**config.mk**
```make
export PLATFORM = ihp-sg13g2
export DESIGN_NAME = adder_response_monitor
export DESIGN_NICKNAME = d
export VERILOG_FILES = /design/src/rtl/adder_response_monitor.sv
export SDC_FILE = /design/constraint.sdc
export NUM_CORES = 1
export LEC_CHECK = 0
export ABC_AREA = 1
export BUFFER_PORTS_ARGS = -buffer_cell sg13g2_buf_2
export CAP_MARGIN = 10
export CORE_ASPECT_RATIO = 0.75
export CORE_MARGIN = 25
export CORE_UTILIZATION = 55
export CTS_CLUSTER_DIAMETER = 40
export CTS_CLUSTER_SIZE = 6
export DETAILED_ROUTE_END_ITERATION = 8
export MAX_ROUTING_LAYER = Metal4
export PLACE_DENSITY = 0.79
export SLEW_MARGIN = 20
export SYNTH_ARGS = -nofsm -noshare
export SYNTH_HDL_FRONTEND = slang
export SYNTH_SLANG_ARGS = --single-unit
```
**constraint.sdc**
```tcl
create_clock -name clk -period 3.7 [get_ports clk]
set_input_delay 0.185 -clock clk [delete_from_list [all_inputs] [get_ports clk]]
set_output_delay 0.185 -clock clk [all_outputs]
set_load 0.005 [all_outputs]
```
**src/rtl/adder_response_monitor.sv**
```systemverilog
// -----------------------------------------------------------------------------
// adder_response_monitor
//
// Purpose
//   Consumer of a ripple-carry adder under test. For each accepted vector it
//   captures the applied operands {a,b,cin} together with the adder response
//   {cout,s}. It checks that response against a golden a+b+cin, counts the
//   failing vectors (saturating) and records the 0-based index of the first
//   failing vector of the session. A session accepts exactly NVEC vectors.
//
// Optional feature
//   ADDER_MON_MISR_EN : when defined, adds a 16-bit MISR over the responses
//                       and the `signature` output port.
//
// Parameters
//   WIDTH  operand width (response is WIDTH+1 bits {cout,s}; WIDTH <= 15)
//   NVEC   vectors accepted per session (1 .. 2**CNT_W-1)
//   CNT_W  width of vector index, mismatch counter and first_fail_idx
//
// Ports
//   clk            in   rising-edge clock
//   rst_n          in   asynchronous active-low reset
//   start          in   begin a session (honoured in IDLE or DONE only)
//   in_valid       in   a/b/cin/s/cout hold a valid vector
//   in_ready       out  monitor accepts; transfer = in_valid & in_ready
//   a, b           in   operands applied to the adder
//   cin            in   carry-in applied to the adder
//   s              in   adder sum response
//   cout           in   adder carry-out response
//   busy           out  session running (RUN)
//   done           out  session finished (DONE), held until next start
//   mismatch_cnt   out  failing vectors this session, saturating
//   first_fail_vld out  at least one failing vector this session
//   first_fail_idx out  index of the first failing vector
//   signature      out  MISR signature (ADDER_MON_MISR_EN only)
// -----------------------------------------------------------------------------
module adder_response_monitor #(
    parameter int WIDTH = 4,
    parameter int NVEC  = 256,
    parameter int CNT_W = 16
) (
    input  logic             clk,
    input  logic             rst_n,
    input  logic             start,
    input  logic             in_valid,
    output logic             in_ready,
    input  logic [WIDTH-1:0] a,
    input  logic [WIDTH-1:0] b,
    input  logic             cin,
    input  logic [WIDTH-1:0] s,
    input  logic             cout,
    output logic             busy,
    output logic             done,
    output logic [CNT_W-1:0] mismatch_cnt,
    output logic             first_fail_vld,
    output logic [CNT_W-1:0] first_fail_idx
`ifdef ADDER_MON_MISR_EN
    ,
    output logic [15:0]      signature
`endif
);

    typedef enum logic [1:0] {
        ST_IDLE  = 2'd0,
        ST_RUN   = 2'd1,
        ST_DRAIN = 2'd2,
        ST_DONE  = 2'd3
    } state_e;

    localparam logic [CNT_W-1:0] CNT_ZERO = {CNT_W{1'b0}};
    localparam logic [CNT_W-1:0] CNT_ONE  = {{(CNT_W-1){1'b0}}, 1'b1};
    localparam logic [CNT_W-1:0] CNT_MAX  = {CNT_W{1'b1}};
    localparam logic [CNT_W-1:0] LAST_IDX = CNT_W'(NVEC - 1);

    // Reference result of the adder, carry kept as the top bit.
    function automatic logic [WIDTH:0] golden_sum(
        input logic [WIDTH-1:0] x,
        input logic [WIDTH-1:0] y,
        input logic             c
    );
        return {1'b0, x} + {1'b0, y} + {{WIDTH{1'b0}}, c};
    endfunction

`ifdef ADDER_MON_MISR_EN
    localparam logic [15:0] MISR_SEED = 16'hFFFF;

    // One MISR step: CCITT-style shift with the response folded into the LSBs.
    function automatic logic [15:0] misr_step(
        input logic [15:0]  sig,
        input logic [WIDTH:0] resp
    );
        return {sig[14:0], 1'b0}
             ^ (sig[15] ? 16'h1021 : 16'h0000)
             ^ {{(15-WIDTH){1'b0}}, resp};
    endfunction
`endif

    // Control state and registered outputs
    state_e             state_q, state_d;
    logic               in_ready_q;
    logic               busy_q;
    logic               done_q;

    // Session counters
    logic [CNT_W-1:0]   vec_cnt_q, vec_cnt_d;
    logic [CNT_W-1:0]   mismatch_cnt_q, mismatch_cnt_d;
    logic               ff_vld_q, ff_vld_d;
    logic [CNT_W-1:0]   ff_idx_q, ff_idx_d;

    // Stage 1: captured vector awaiting its check
    logic               s1_vld_q, s1_vld_d;
    logic [WIDTH-1:0]   s1_a_q;
    logic [WIDTH-1:0]   s1_b_q;
    logic               s1_cin_q;
    logic [WIDTH:0]     s1_resp_q;
    logic [CNT_W-1:0]   s1_idx_q;

    // Combinational helpers
    logic               xfer_s;
    logic               start_run_s;
    logic               fail_s;

`ifdef ADDER_MON_MISR_EN
    logic [15:0]        sig_q, sig_d;
`endif

    // in_ready_q mirrors "state is RUN", so it alone qualifies a transfer.
    assign xfer_s      = in_valid & in_ready_q;
    assign start_run_s = start & ((state_q == ST_IDLE) | (state_q == ST_DONE));
    assign fail_s      = s1_vld_q &
                         (golden_sum(s1_a_q, s1_b_q, s1_cin_q) != s1_resp_q);

    // Next-state decode for the session FSM.
    always_comb begin
        state_d = state_q;
        case (state_q)
            ST_IDLE: begin
                if (start) begin
                    state_d = ST_RUN;
                end else begin
                    state_d = ST_IDLE;
                end
            end
            ST_RUN: begin
                // Last vector leaves RUN on its own transfer edge.
                if (xfer_s && (vec_cnt_q == LAST_IDX)) begin
                    state_d = ST_DRAIN;
                end else begin
                    state_d = ST_RUN;
                end
            end
            ST_DRAIN: begin
                // Wait one edge for the last captured vector to be folded.
                if (!s1_vld_q) begin
                    state_d = ST_DONE;
                end else begin
                    state_d = ST_DRAIN;
                end
            end
            ST_DONE: begin
                if (start) begin
                    state_d = ST_RUN;
                end else begin
                    state_d = ST_DONE;
                end
            end
            default: begin
                state_d = ST_IDLE;
            end
        endcase
    end

    // Next values of vector index, stage-1 valid and result accumulators.
    always_comb begin
        vec_cnt_d      = vec_cnt_q;
        mismatch_cnt_d = mismatch_cnt_q;
        ff_vld_d       = ff_vld_q;
        ff_idx_d       = ff_idx_q;
        s1_vld_d       = xfer_s;
        if (start_run_s) begin
            vec_cnt_d      = CNT_ZERO;
            mismatch_cnt_d = CNT_ZERO;
            ff_vld_d       = 1'b0;
            ff_idx_d       = CNT_ZERO;
        end else begin
            if (xfer_s) begin
                vec_cnt_d = vec_cnt_q + CNT_ONE;
            end else begin
                vec_cnt_d = vec_cnt_q;
            end
            if (fail_s && (mismatch_cnt_q != CNT_MAX)) begin
                mismatch_cnt_d = mismatch_cnt_q + CNT_ONE;
            end else begin
                mismatch_cnt_d = mismatch_cnt_q;
            end
            // Only the first failure of the session is recorded.
            if (fail_s && !ff_vld_q) begin
                ff_vld_d = 1'b1;
                ff_idx_d = s1_idx_q;
            end else begin
                ff_vld_d = ff_vld_q;
                ff_idx_d = ff_idx_q;
            end
        end
    end

`ifdef ADDER_MON_MISR_EN
    // Next MISR value: seeded at session start, advanced per checked response.
    always_comb begin
        sig_d = sig_q;
        if (start_run_s) begin
            sig_d = MISR_SEED;
        end else if (s1_vld_q) begin
            sig_d = misr_step(sig_q, s1_resp_q);
        end else begin
            sig_d = sig_q;
        end
    end
`endif

    // FSM state plus status outputs registered from the next state.
    always_ff @(posedge clk or negedge rst_n) begin
        if (!rst_n) begin
            state_q    <= ST_IDLE;
            in_ready_q <= 1'b0;
            busy_q     <= 1'b0;
            done_q     <= 1'b0;
        end else begin
            state_q    <= state_d;
            in_ready_q <= (state_d == ST_RUN);
            busy_q     <= (state_d == ST_RUN);
            done_q     <= (state_d == ST_DONE);
        end
    end

    // Session counters and first-failure record.
    always_ff @(posedge clk or negedge rst_n) begin
        if (!rst_n) begin
            vec_cnt_q      <= CNT_ZERO;
            mismatch_cnt_q <= CNT_ZERO;
            ff_vld_q       <= 1'b0;
            ff_idx_q       <= CNT_ZERO;
        end else begin
            vec_cnt_q      <= vec_cnt_d;
            mismatch_cnt_q <= mismatch_cnt_d;
            ff_vld_q       <= ff_vld_d;
            ff_idx_q       <= ff_idx_d;
        end
    end

    // Stage-1 capture of operands, response and vector index on transfer.
    always_ff @(posedge clk or negedge rst_n) begin
        if (!rst_n) begin
            s1_vld_q  <= 1'b0;
            s1_a_q    <= {WIDTH{1'b0}};
            s1_b_q    <= {WIDTH{1'b0}};
            s1_cin_q  <= 1'b0;
            s1_resp_q <= {(WIDTH+1){1'b0}};
            s1_idx_q  <= CNT_ZERO;
        end else begin
            s1_vld_q <= s1_vld_d;
            if (xfer_s) begin
                s1_a_q    <= a;
                s1_b_q    <= b;
                s1_cin_q  <= cin;
                s1_resp_q <= {cout, s};
                s1_idx_q  <= vec_cnt_q;
            end else begin
                s1_a_q    <= s1_a_q;
                s1_b_q    <= s1_b_q;
                s1_cin_q  <= s1_cin_q;
                s1_resp_q <= s1_resp_q;
                s1_idx_q  <= s1_idx_q;
            end
        end
    end

`ifdef ADDER_MON_MISR_EN
    // MISR register; reset value equals the seed.
    always_ff @(posedge clk or negedge rst_n) begin
        if (!rst_n) begin
            sig_q <= MISR_SEED;
        end else begin
            sig_q <= sig_d;
        end
    end

    assign signature = sig_q;
`endif

    assign in_ready       = in_ready_q;
    assign busy           = busy_q;
    assign done           = done_q;
    assign mismatch_cnt   = mismatch_cnt_q;
    assign first_fail_vld = ff_vld_q;
    assign first_fail_idx = ff_idx_q;

endmodule

```
**Word-level counts from Yosys, hierarchy flattened**

Cells that the tools add are included.

- Register bits: 84
- Bits of input ports: 18
- Output and inout port bits: 36
- Logic and storage cells: 50

- Add/subtract/negate cells: 4
- Eq/ne operators: 8
- Multiplexer cells: 13
- Bitwise gates (word level): 4
- Reduce and logical (&&, ||, !) cells: 8

Operators by type and width:

| kind | count |
|---|---|
| 2-to-1 mux 16 bit | 6 |
| adder 16 x 1 -> 16 bit (second input constant) | 2 |
| == test 16 x 8 -> 1 bit (second input constant) | 1 |
| != test 16 bit (second input constant) | 1 |
| one-hot mux 2 bit (4 select lines) | 1 |
| == test 2 bit (second input constant) | 3 |
| nonzero test 2 bit | 3 |
| adder 4 x 4 -> 5 bit | 1 |
| adder 5 x 1 -> 5 bit | 1 |
| != test 5 bit | 1 |
| == test 2 x 1 -> 1 bit (second input constant) | 2 |
| 2-to-1 mux 1 bit | 4 |
| 2-to-1 mux 2 bit | 2 |
| bitwise AND 1 bit | 3 |
| logical AND 1 bit | 3 |
| logical NOT 2 bit | 1 |
| logical NOT 1 bit | 1 |
| OR 1 bit | 1 |

**Depth between registers and ports, before layout**

Gate-level depths: netlist of the first run.

- Depth in word-level cells: 7
- Gate-level depth with buffers: 17

**Least setup slack after synthesis of the first run**

No wires, ideal clock.

- Path kind: register -> register
- From: register mismatch_cnt_q[0], in the netlist mismatch_cnt[0]
- To: register mismatch_cnt_q[11], in the netlist mismatch_cnt[11]
- Data arrival time: 1615 ps
- Data required time: 3580 ps
- Path slack: 1964 ps
- Stages on the path, launching flop included: 14
- Buffers on the path: 1
- Cell sequence: dfrbpq_1 nand2_2 nor2b_2 nand2_2 nor2b_2 nand3_1 nor3_2 nand4_1 nor3_2 nand3_1 nand2_2 buf_8 nand3_1 nand2_1

- Longest elaborated chain between the ends: 3

RTL lines:

| item | line | RTL |
|---|---|---|
| from (decl) | 106 | `logic [CNT_W-1:0] mismatch_cnt_q, mismatch_cnt_d;` |
| from (signal assigned) | 245 | `mismatch_cnt_q <= mismatch_cnt_d;` |
| adder 16 x 1 -> 16 bit / != test 16 bit (equally long branches) | 192, 191 |  |
| 2-to-1 mux 16 bit / logical AND 1 bit (equally long branches) | 191 | `if (fail_s && (mismatch_cnt_q != CNT_MAX)) begin` |
| 2-to-1 mux 16 bit / nonzero test 2 bit (equally long branches) | n/a |  |

Several ways; a longest one is shown, not always the timed one. The select of a mux whose other input is x is not followed.
A chain may end at the register's enable or synchronous reset.

**Worst setup path after layout of the first run**

- From: register mismatch_cnt_q[0], in the netlist mismatch_cnt[0]
- To: register mismatch_cnt_q[1], in the netlist mismatch_cnt[1]

Same word-level chain as after synthesis.

==> flow_metrics.env, run 1 <==
export IMPL_status="finished, violations left"
export IMPL_violations="fanout limit"
export IMPL_cts_hold_buf=0
export IMPL_hold_viol=0
export IMPL_cts_resized=0
export IMPL_cts_buffers=17
export IMPL_max_cap_violations=0
export IMPL_h_tree_depth=4
export IMPL_rsz0062_at_grt="false"
export IMPL_postCtsSetupBuffers=0
export IMPL_fin_tns_setup_ns=0
export IMPL_grt_pass1_wl_mm=20.0
export IMPL_ys_seq_area_share_pct=58.2
export IMPL_fin_skew_ns=0.00644
export IMPL_ys_warn_count=1
export IMPL_vias=3148
export IMPL_synth_seq_cells=84
export IMPL_tap_cells=0
export IMPL_area_growth_pct=14.9
export IMPL_syn_inst=425
export IMPL_cpLargestDelayFamily="simple AND/OR/NAND/NOR gates"
export IMPL_synth_top_area_share_pct=58.2
export IMPL_die_w_um=181
export IMPL_critPathBufInv=1
export IMPL_worst_pin_slew_ns=0.327
export IMPL_cp_num_cells=13
export IMPL_post_route_drc_count=0
export IMPL_cp_start_kind="flip-flop"
export IMPL_viasPerCell=5.98
export IMPL_final_antenna_net_count=0
export IMPL_setup_violations=0
export IMPL_crit_fanout=7
export IMPL_cts_tree="built"
export IMPL_ir_drop_uv=3130
export IMPL_synth_area_um2=7080
export IMPL_synth_ff_type="dfrbpq_1"
export IMPL_antenna_found_initial=0
export IMPL_final_nets=534
export IMPL_worstSetupPathType="flip-flop to flip-flop"
export IMPL_timing_slew_headroom_pct=87.0
export IMPL_power_leakage_nw=309
export IMPL_antennaDiodeCount=0
export IMPL_synth_distinct_cells=24
export IMPL_fp_dieH_um=148
export IMPL_max_stage_delay_ns=0.29
export IMPL_period_minus_slack_ns=2.18
export IMPL_top_level_ports=54
export IMPL_drv_fanout=1
export IMPL_globalplace_congestion=0.623
export IMPL_hold_depth=3
export IMPL_ff2ff_path_depth=13
export IMPL_netlist_top_cells_area="dfrbpq_1, nand2_1, nand3_1"
export IMPL_p_per_area_nw_per_um2=277
export IMPL_core_area_um2=12300
export IMPL_start_util_pct=57.6
export IMPL_grt_use_total_pct=8.91
export IMPL_fin_crit_sh_pct=59.0
export IMPL_post_route_util_pct=66.2
export IMPL_slowest_stage="nand3_1"
export IMPL_overflow=0
export IMPL_portBuffers=53
export IMPL_arrival_ns=2.39
export IMPL_wl_per_cell_um=23.6
export IMPL_grt_max_degree=17
export IMPL_required_ns=3.91
export IMPL_cp_cell_sequence="nand2_2, nor2b_2, nand2_2, nor2b_2, nand3_1, nor3_2, nand4_1, nor3_2, nand3_1, nand2_2, buf_1, nand3_1, nand2_1"
export IMPL_fin_area_um2=8130
export IMPL_grt_pass1_vias=3181
export IMPL_fill_cells=588
export IMPL_clkTransAtPathRegs_ns=0.03
export IMPL_place_hpwl_mm=9.89
export IMPL_drive_gt1_share_pct=14.8
export IMPL_rows=25
export IMPL_drt_pass1_iter_count=4
export IMPL_clock_path_buffers=2
export IMPL_hold_class="input port to flip-flop"
export IMPL_place_area_um2=7680
export IMPL_syn_avg_cell_area_um2=16.6
export IMPL_end_kind="flip-flop"
export IMPL_drt_total_wl_mm=12.4
export IMPL_synth_top_area_cell="dfrbpq_1"
export IMPL_drv_slew=0
export IMPL_insertion_delay_ns=0.33
export IMPL_max_freq_ghz=0.458
export IMPL_cts_root_buf="buf_4"
export IMPL_syn_nets=443
export IMPL_die_area_um2=26800
export IMPL_initialDrtViolationCount=230
export IMPL_clkSinkCount=84
## synthesized netlist by cell type (2+ instances only)
master / count
a21oi_1: 13
and2_1: 3
buf_1: 15
dfrbpq_1: 84
inv_1: 39
mux2_1: 15
nand2_1: 81
nand2_2: 4
nand2b_1: 2
nand3_1: 55
nand4_1: 8
nor2_1: 42
nor2b_1: 3
nor2b_2: 2
nor3_1: 24
nor3_2: 2
nor4_1: 2
o21ai_1: 17
xnor2_1: 7
xor2_1: 3
## tightest hold or removal path: stages
cell and delay (ns):
buf_2 0.06, nor2_1 0.06, a21oi_1 0.03
## worst paths after layout
| kind | slack, ns | from | end |
|---|---|---|---|
| max | 1.52 | mismatch_cnt[0] | mismatch_cnt[1] |
| min reg2reg | 0.29 | s1_idx_q[4] | s1_idx_q[4] |
| min in group asynchronous | 0.11 | rst_n | s1_idx_q[6] |
| max in group asynchronous | 2.61 | rst_n | vec_cnt_q[1] |
| min | 0.04 | s[3] | s1_resp_q[3] |
| max reg2reg | 1.52 | mismatch_cnt[0] | mismatch_cnt[1] |
## cell usage in the layout, fill, tap and decap left out
cell type / instances
dfrbpq_1: 84
nand2_1: 81
nand3_1: 55
buf_2: 53
inv_1: 51
nor2_1: 42
buf_1: 36
nor3_1: 24
o21ai_1: 17
buf_8: 16
mux2_1: 15
a21oi_1: 13
nand4_1: 8
xnor2_1: 7
nand2_2: 4
and2_1: 3
xor2_1: 3
nor2b_1: 3
nor4_1: 2
nand2b_1: 2
nor2b_2: 2
nor3_2: 2
and3_1: 1
a21o_1: 1
buf_4: 1
## sequential cells by signal, summed over array words and instances (netlist names)
name and cells:
s1_idx_q 16, s1_vld_q 1, state_q 2, done 1
s1_resp_q 5, vec_cnt_q 16, first_fail_vld 1, s1_b_q 4
s1_a_q 4, first_fail_idx 16, busy 1, mismatch_cnt 16
s1_cin_q 1
## routing by layer
metal	vias up	track usage (%)	routed length, um
Metal1	1663	-	-
Metal5	-	-	0
Metal4	0	0.0337	214
Metal2	1435	14.8	6220
Metal3	50	11.1	5980
## power breakdown
part | internal (W) | switching [W]
Combinational | 0.000117 | 0.000128
Clock | 0.000335 | 0.000231
Sequential | 0.00138 | 0.0000635
## cells by family after synthesis
kind of cell	Yosys count	synth area share [%]
buffers and inverters	56	5.00
xor gates and xnor gates	10	2.05
muxes	15	3.85
AOI/OAI and AO/OA	31	4.03
DFF	84	58.2
and+or+nand+nor	229	26.9
## layout make-up
type	instances	area, um2	area share (%)
multi-input cells	285	2610	32.1
repair buffers	89	742	9.12
inverters	39	212	2.61
flip-flops and latches	84	4120	50.6
clock inverters	12	65.3	0.803
clock buffers	17	392	4.82
## stage by stage
step,instances,power (W),hold slack (ns),worst slack [ns]
final,526,0.00225,0.0382,1.52
after floorplan,425,0.00160,0.268,1.96
after global routing,526,0.00235,0.0204,1.30
after detailed placement,497,0.00170,0.282,1.60
after global placement,497,0.00169,0.278,1.68
after CTS,526,0.00227,0.0325,1.57
Note: power is estimated with default switching activity, not from simulation.
==> run 2: changes to the inputs <==
==> constraint.sdc (replaced) <==
create_clock -name clk -period 2.25 [get_ports clk]
set_input_delay 0.1125 -clock clk [delete_from_list [all_inputs] [get_ports clk]]
set_output_delay 0.1125 -clock clk [all_outputs]
set_load 0.005 [all_outputs]
==> run 2 against run 1 <==
The flow still finishes with violations (fanout limit); fmax is 7.5% higher; setup slack worse by 1.3 ns; via count rose by 1.5%; sequential share of layout area is 1.6 points lower; critical path depth grew 1; design area is 3.3% higher; first-iteration DRC count down 31%; clock power grew 67%; register-to-register slack got worse by 1.3 ns; count of clock-buffer cells in the layout stayed put; combinational power increased by 70%; critical path type unchanged.
==> flow_metrics.env, run 2 (synthesized netlist as in run 1, its figures left out) <==
export IMPL_critPathMostFrequentCell="nand2_2"
export IMPL_crit_path_end="mismatch_cnt[14]"
export IMPL_arrival_ns=2.24
export IMPL_p_per_area_nw_per_um2=445
export IMPL_reg2reg_to="mismatch_cnt[14]"
export IMPL_wl_per_cell_um=22.7
export IMPL_crit_fanout=8
export IMPL_post_route_drc_count=0
export IMPL_area_growth_pct=18.7
export IMPL_antennaDiodeCount=0
export IMPL_setup_violations=0
export IMPL_max_stage_delay_ns=0.23
export IMPL_status="finished, violations left"
export IMPL_clkTransAtPathRegs_ns=0.04
export IMPL_fin_tns_setup_ns=0
export IMPL_die_w_um=181
export IMPL_dp_cells=500
export IMPL_tap_cells=0
export IMPL_slowest_stage="nand4_1"
export IMPL_final_cell_mix="dfrbpq_1, nand2_1, nand3_1, buf_2, inv_1"
export IMPL_globalplace_congestion=0.610
export IMPL_cpLargestDelayFamily="simple AND/OR/NAND/NOR gates"
export IMPL_drv_fanout=1
export IMPL_final_nets=552
export IMPL_die_area_um2=26800
export IMPL_worst_pin_slew_ns=0.370
export IMPL_critPathBufInv=1
export IMPL_max_freq_ghz=0.492
export IMPL_top_level_ports=54
export IMPL_portBuffers=53
export IMPL_startpoint="mismatch_cnt[0]"
export IMPL_rsz0062_at_grt="false"
export IMPL_final_common_cell="dfrbpq_1"
export IMPL_violations="fanout limit"
export IMPL_start_util_pct=57.6
export IMPL_rows=25
export IMPL_reg2reg_slack_ns=0.22
export IMPL_drt_pass1_iter_count=4
export IMPL_clock_path_buffers=2
export IMPL_drive_gt1_share_pct=14.3
export IMPL_hold_viol=0
export IMPL_vias=3194
export IMPL_cp_cell_sequence="nand2_2, nor2b_2, nand2_2, nor2b_2, nand3_1, nor3_2, nand4_1, nor3_2, nand3_1, nand2_2, buf_1, nand2_2, nand2_1, nand2_1"
export IMPL_timing_slew_headroom_pct=85.3
export IMPL_cts_root_buf="buf_4"
export IMPL_drt_total_wl_mm=12.4
export IMPL_h_tree_depth=4
export IMPL_core_area_um2=12300
export IMPL_clkSinkCount=84
export IMPL_place_hpwl_mm=9.61
export IMPL_fin_skew_ns=0.00680
export IMPL_hold_class="input port to flip-flop"
export IMPL_viasPerCell=5.87
export IMPL_end_kind="flip-flop"
export IMPL_insertion_delay_ns=0.34
export IMPL_r2r_start="mismatch_cnt[0]"
export IMPL_grt_pass1_wl_mm=20.1
export IMPL_cts_tree="built"
export IMPL_required_ns=2.46
export IMPL_period_minus_slack_ns=2.03
export IMPL_final_antenna_net_count=0
export IMPL_max_cap_violations=0
export IMPL_antenna_found_initial=0
export IMPL_fp_dieH_um=148
export IMPL_power_total_w=0.00374
export IMPL_cp_start_kind="flip-flop"
export IMPL_fin_crit_sh_pct=90.2
export IMPL_drv_slew=0
export IMPL_ir_drop_uv=6570
export IMPL_final_cells=544
export IMPL_grt_max_degree=17
export IMPL_initialDrtViolationCount=158
export IMPL_power_leakage_nw=296
export IMPL_worstSetupPathType="flip-flop to flip-flop"
export IMPL_grt_pass1_vias=3317
export IMPL_overflow=0
export IMPL_cp_num_cells=14
export IMPL_grt_use_total_pct=8.99
export IMPL_cts_buffers=17
export IMPL_ff2ff_path_depth=14
## run 2: cell types whose count changed in the layout (fill, tap and decap cells not counted), sizes merged
cell and change:
buf +3, dlygate4sd3 +15
## run 2: worst min-delay path by stage
| stage | slack, ns | cells after the start | endpoint | startpoint |
|---|---|---|---|---|
| 2_1_floorplan | 0.21 | 0 | busy | rst_n |
| 3_3_place_gp | 0.28 | 2 | s1_idx_q[14] | s1_idx_q[14] |
| 3_5_place_dp | 0.28 | 2 | s1_idx_q[12] | s1_idx_q[12] |
| 4_1_cts | 0.009 | 1 | s1_idx_q[9] | rst_n |
| 5_1_grt | 0.02 | 3 | state_q[0] | start |
| 6_report | 0.04 | 3 | state_q[0] | start |
## run 2: layer usage
layer	global-route usage [%]	vias up	routed length, um	part of all wire, %
Metal1	-	1691	-	-
Metal2	14.6	1449	5960	48
Metal3	11.5	54	6170	50
Metal4	0.0506	0	247	2.0
Metal5	-	-	0	0
## run 2: repair_timing
action,4_1_cts,5_1_grt
setup buffers,0,0
endpoints found under the setup margin,0,0
hold buffers,14,1
endpoints found under the hold margin,14,1
gates resized for setup,0,0
## run 2: layout make-up
type / instances / area [um2]
flip-flops and latches: 84 / 4120
fillers: 580 / 3890
multi-input cells: 285 / 2610
repair buffers: 107 / 1010
clock buffers: 17 / 392
inverters: 39 / 212
clock inverters: 12 / 65.3
## run 2: where the power goes
part	total (W)	switching, W	internal (W)
Combinational	0.000419	0.000211	0.000208
Clock	0.000948	0.000396	0.000552
Sequential	0.00237	0.000103	0.00226
Total	0.00374	0.000711	0.00302
## run 2: tightest hold or removal path: cells and delay by family
kind | cells | cell delay [ns]
AOI/OAI and AO/OA | 1 | 0.08
buffers and inverters | 1 | 0.07
and+or+nand+nor | 1 | 0.05
## run 2: metrics by stage
| step | hold slack [ns] | area, um2 | worst slack (ns) | util, % |
|---|---|---|---|---|
| final | 0.0350 | 8400 | 0.219 | 68.3 |
| after global routing | 0.0229 | 8400 | 0.0272 | 68.3 |
| after CTS | 0.00901 | 8380 | 0.230 | 68.2 |
| after detailed placement | 0.282 | 7700 | 0.256 | 62.6 |
| after global placement | 0.280 | 7700 | 0.366 | 62.6 |
| after floorplan | 0.210 | 7080 | 0.514 | - |
==> run 3: changes to the inputs <==
--- a/config.mk
+++ b/config.mk
@@ -6,7 +6,6 @@
 export NUM_CORES = 1
 export LEC_CHECK = 0
 export ABC_AREA = 1
-export BUFFER_PORTS_ARGS = -buffer_cell sg13g2_buf_2
 export CAP_MARGIN = 10
 export CORE_ASPECT_RATIO = 0.75
 export CORE_MARGIN = 25
@@ -14,8 +13,10 @@
 export CTS_CLUSTER_DIAMETER = 40
 export CTS_CLUSTER_SIZE = 6
 export DETAILED_ROUTE_END_ITERATION = 8
+export DONT_BUFFER_PORTS = 1
+export HOLD_SLACK_MARGIN = 0.12
 export MAX_ROUTING_LAYER = Metal4
-export PLACE_DENSITY = 0.79
+export PLACE_DENSITY = 0.74
 export SLEW_MARGIN = 20
 export SYNTH_ARGS = -nofsm -noshare
 export SYNTH_HDL_FRONTEND = slang
==> run 3 against run 2 <==
The run still ends with fanout limit unresolved; cell count down 9.2%; combinational power down 16%; largest power group unchanged; largest cell class unchanged; power down 1.5%; first-iteration DRC count up 13%; count of clock-buffer cells in the layout unchanged.
==> flow_metrics.env, run 3 (synthesized netlist as in run 1, its figures left out) <==
export IMPL_status="finished, violations left"
export IMPL_violations="fanout limit"
export IMPL_fin_skew_ns=0.00477
export IMPL_reg2reg_slack_ns=0.28
export IMPL_rows=25
export IMPL_tap_cells=0
export IMPL_ff2ff_path_depth=13
export IMPL_max_freq_ghz=0.508
export IMPL_final_antenna_net_count=0
export IMPL_insertion_delay_ns=0.34
export IMPL_final_common_cell="dfrbpq_1"
export IMPL_grt_pass1_vias=3049
export IMPL_arrival_ns=2.19
export IMPL_antenna_found_initial=0
export IMPL_pwr_share_clk_pct=25.6
export IMPL_h_tree_depth=4
export IMPL_cts_resized=0
export IMPL_postCtsSetupBuffers=0
export IMPL_core_area_um2=12300
export IMPL_final_cell_mix="dfrbpq_1, nand2_1, nand3_1, inv_1, nor2_1"
export IMPL_drt_pass1_iter_count=4
export IMPL_worstSetupPathType="flip-flop to flip-flop"
export IMPL_die_area_um2=26800
export IMPL_power_leakage_nw=314
export IMPL_drive_gt1_share_pct=5.06
export IMPL_place_area_um2=7120
export IMPL_required_ns=2.47
export IMPL_max_stage_delay_ns=0.23
export IMPL_hold_class="input port to flip-flop"
export IMPL_top_level_ports=54
export IMPL_start_util_pct=57.6
export IMPL_hold_path_startpoint="s[3]"
export IMPL_ir_drop_uv=5610
export IMPL_cp_start_kind="flip-flop"
export IMPL_drt_total_wl_mm=12.3
export IMPL_power_total_w=0.00368
export IMPL_drv_fanout=1
export IMPL_grt_pass1_wl_mm=19.4
export IMPL_grt_use_total_pct=8.78
export IMPL_viasPerCell=6.05
export IMPL_internal_power_w=0.00299
export IMPL_cts_hold_buf=17
export IMPL_post_route_drc_count=0
export IMPL_p_switching_w=0.000691
export IMPL_area_growth_pct=12.5
export IMPL_clkSinkCount=84
export IMPL_worst_pin_slew_ns=0.285
export IMPL_overflow=0
export IMPL_rsz0062_at_grt="false"
export IMPL_cts_tree="built"
export IMPL_fill_cells=618
export IMPL_setup_violations=0
export IMPL_timing_slew_headroom_pct=88.6
export IMPL_fin_area_um2=7960
export IMPL_crit_fanout=8
export IMPL_final_nets=502
export IMPL_fin_tns_setup_ns=0
export IMPL_clkTransAtPathRegs_ns=0.04
export IMPL_period_minus_slack_ns=1.97
export IMPL_hold_viol=0
export IMPL_fp_dieH_um=148
export IMPL_slowest_stage="dfrbpq_1"
export IMPL_p_seq_share_pct=64.8
export IMPL_cts_buffers=17
export IMPL_register_area_um2=4120
export IMPL_end_kind="flip-flop"
export IMPL_grt_max_degree=85
export IMPL_clock_path_buffers=2
export IMPL_wl_per_cell_um=24.9
export IMPL_die_w_um=181
export IMPL_drv_slew=0
export IMPL_vias=2990
export IMPL_reg2reg_to="mismatch_cnt[1]"
export IMPL_fin_crit_sh_pct=87.5
export IMPL_max_cap_violations=0
export IMPL_globalplace_congestion=0.600
export IMPL_cts_root_buf="buf_4"
export IMPL_cp_cell_sequence="nand2_2, nor2b_2, nand2_2, nor2b_2, nand3_1, nor3_2, nand4_1, nor3_2, nand3_1, nand2_2, buf_1, nand3_1, nand2_1"
export IMPL_whs_ns=0.258
export IMPL_r2r_start="mismatch_cnt[0]"
export IMPL_p_per_area_nw_per_um2=462
export IMPL_antennaDiodeCount=0
export IMPL_initialDrtViolationCount=178
export IMPL_multi_input_area_um2=2610
export IMPL_place_hpwl_mm=8.71
export IMPL_p_comb_share_pct=9.5
export IMPL_portBuffers=0
export IMPL_hold_depth=3
export IMPL_holdPathEnd="s1_resp_q[3]"
export IMPL_switching_share_pct=18.8
[run 3: worst max-delay path: cells and delay by family, from the launching register on]
| kind | cells | cell delay [ns] |
|---|---|---|
| flip-flops | 1 | 0.23 |
| AND/OR/NAND/NOR | 12 | 1.45 |
| buffers and inverters | 1 | 0.17 |
[run 3: routing by layer]
layer   global-route usage (%)  routed length [um]  vias up  share of wire [%]
Metal1                       -                   -     1593                  -
Metal2                    15.6                6410     1355                 52
Metal3                    10.3                5660       42                 46
Metal4                       0                 209        0                1.7
Metal5                       -                   0        -                  0
[run 3: cell type report]
class | instances | share of cell area (%)
clock buffers | 17 | 4.92
clock inverters | 12 | 0.821
inverters | 39 | 2.67
multi-input cells | 285 | 32.8
flip-flops and latches | 84 | 51.7
repair buffers | 57 | 7.13
[run 3: through the flow]
stage	util, %	instances	setup slack, ns
after floorplan	-	425	0.514
after global placement	57.9	434	0.438
after detailed placement	57.9	434	0.328
after CTS	63.9	480	0.00327
after global routing	64.8	494	0.0815
final	64.8	494	0.282
[run 3: power groups by stage]
stage / combinational (W) / clock [W] / sequential (W)
floorplan: 0.000260 / 0 / 0.00236
global placement: 0.000293 / 0 / 0.00240
detailed placement: 0.000303 / 0 / 0.00241
CTS: 0.000344 / 0.000957 / 0.00240
global route: 0.000404 / 0.00102 / 0.00241
finish: 0.000351 / 0.000943 / 0.00239
[run 3: how the worst max path moves through the flow]
stage | start | endpoint | slack, ns | depth (start not counted)
floorplan | mismatch_cnt[0] | mismatch_cnt[11] | 0.51 | 13
global placement | mismatch_cnt[0] | mismatch_cnt[0] | 0.44 | 13
detailed placement | mismatch_cnt[0] | mismatch_cnt[0] | 0.33 | 13
CTS | rst_n | s1_idx_q[1] | 0.003 | 1
global route | mismatch_cnt[0] | mismatch_cnt[0] | 0.08 | 13
finish | mismatch_cnt[0] | mismatch_cnt[1] | 0.28 | 13
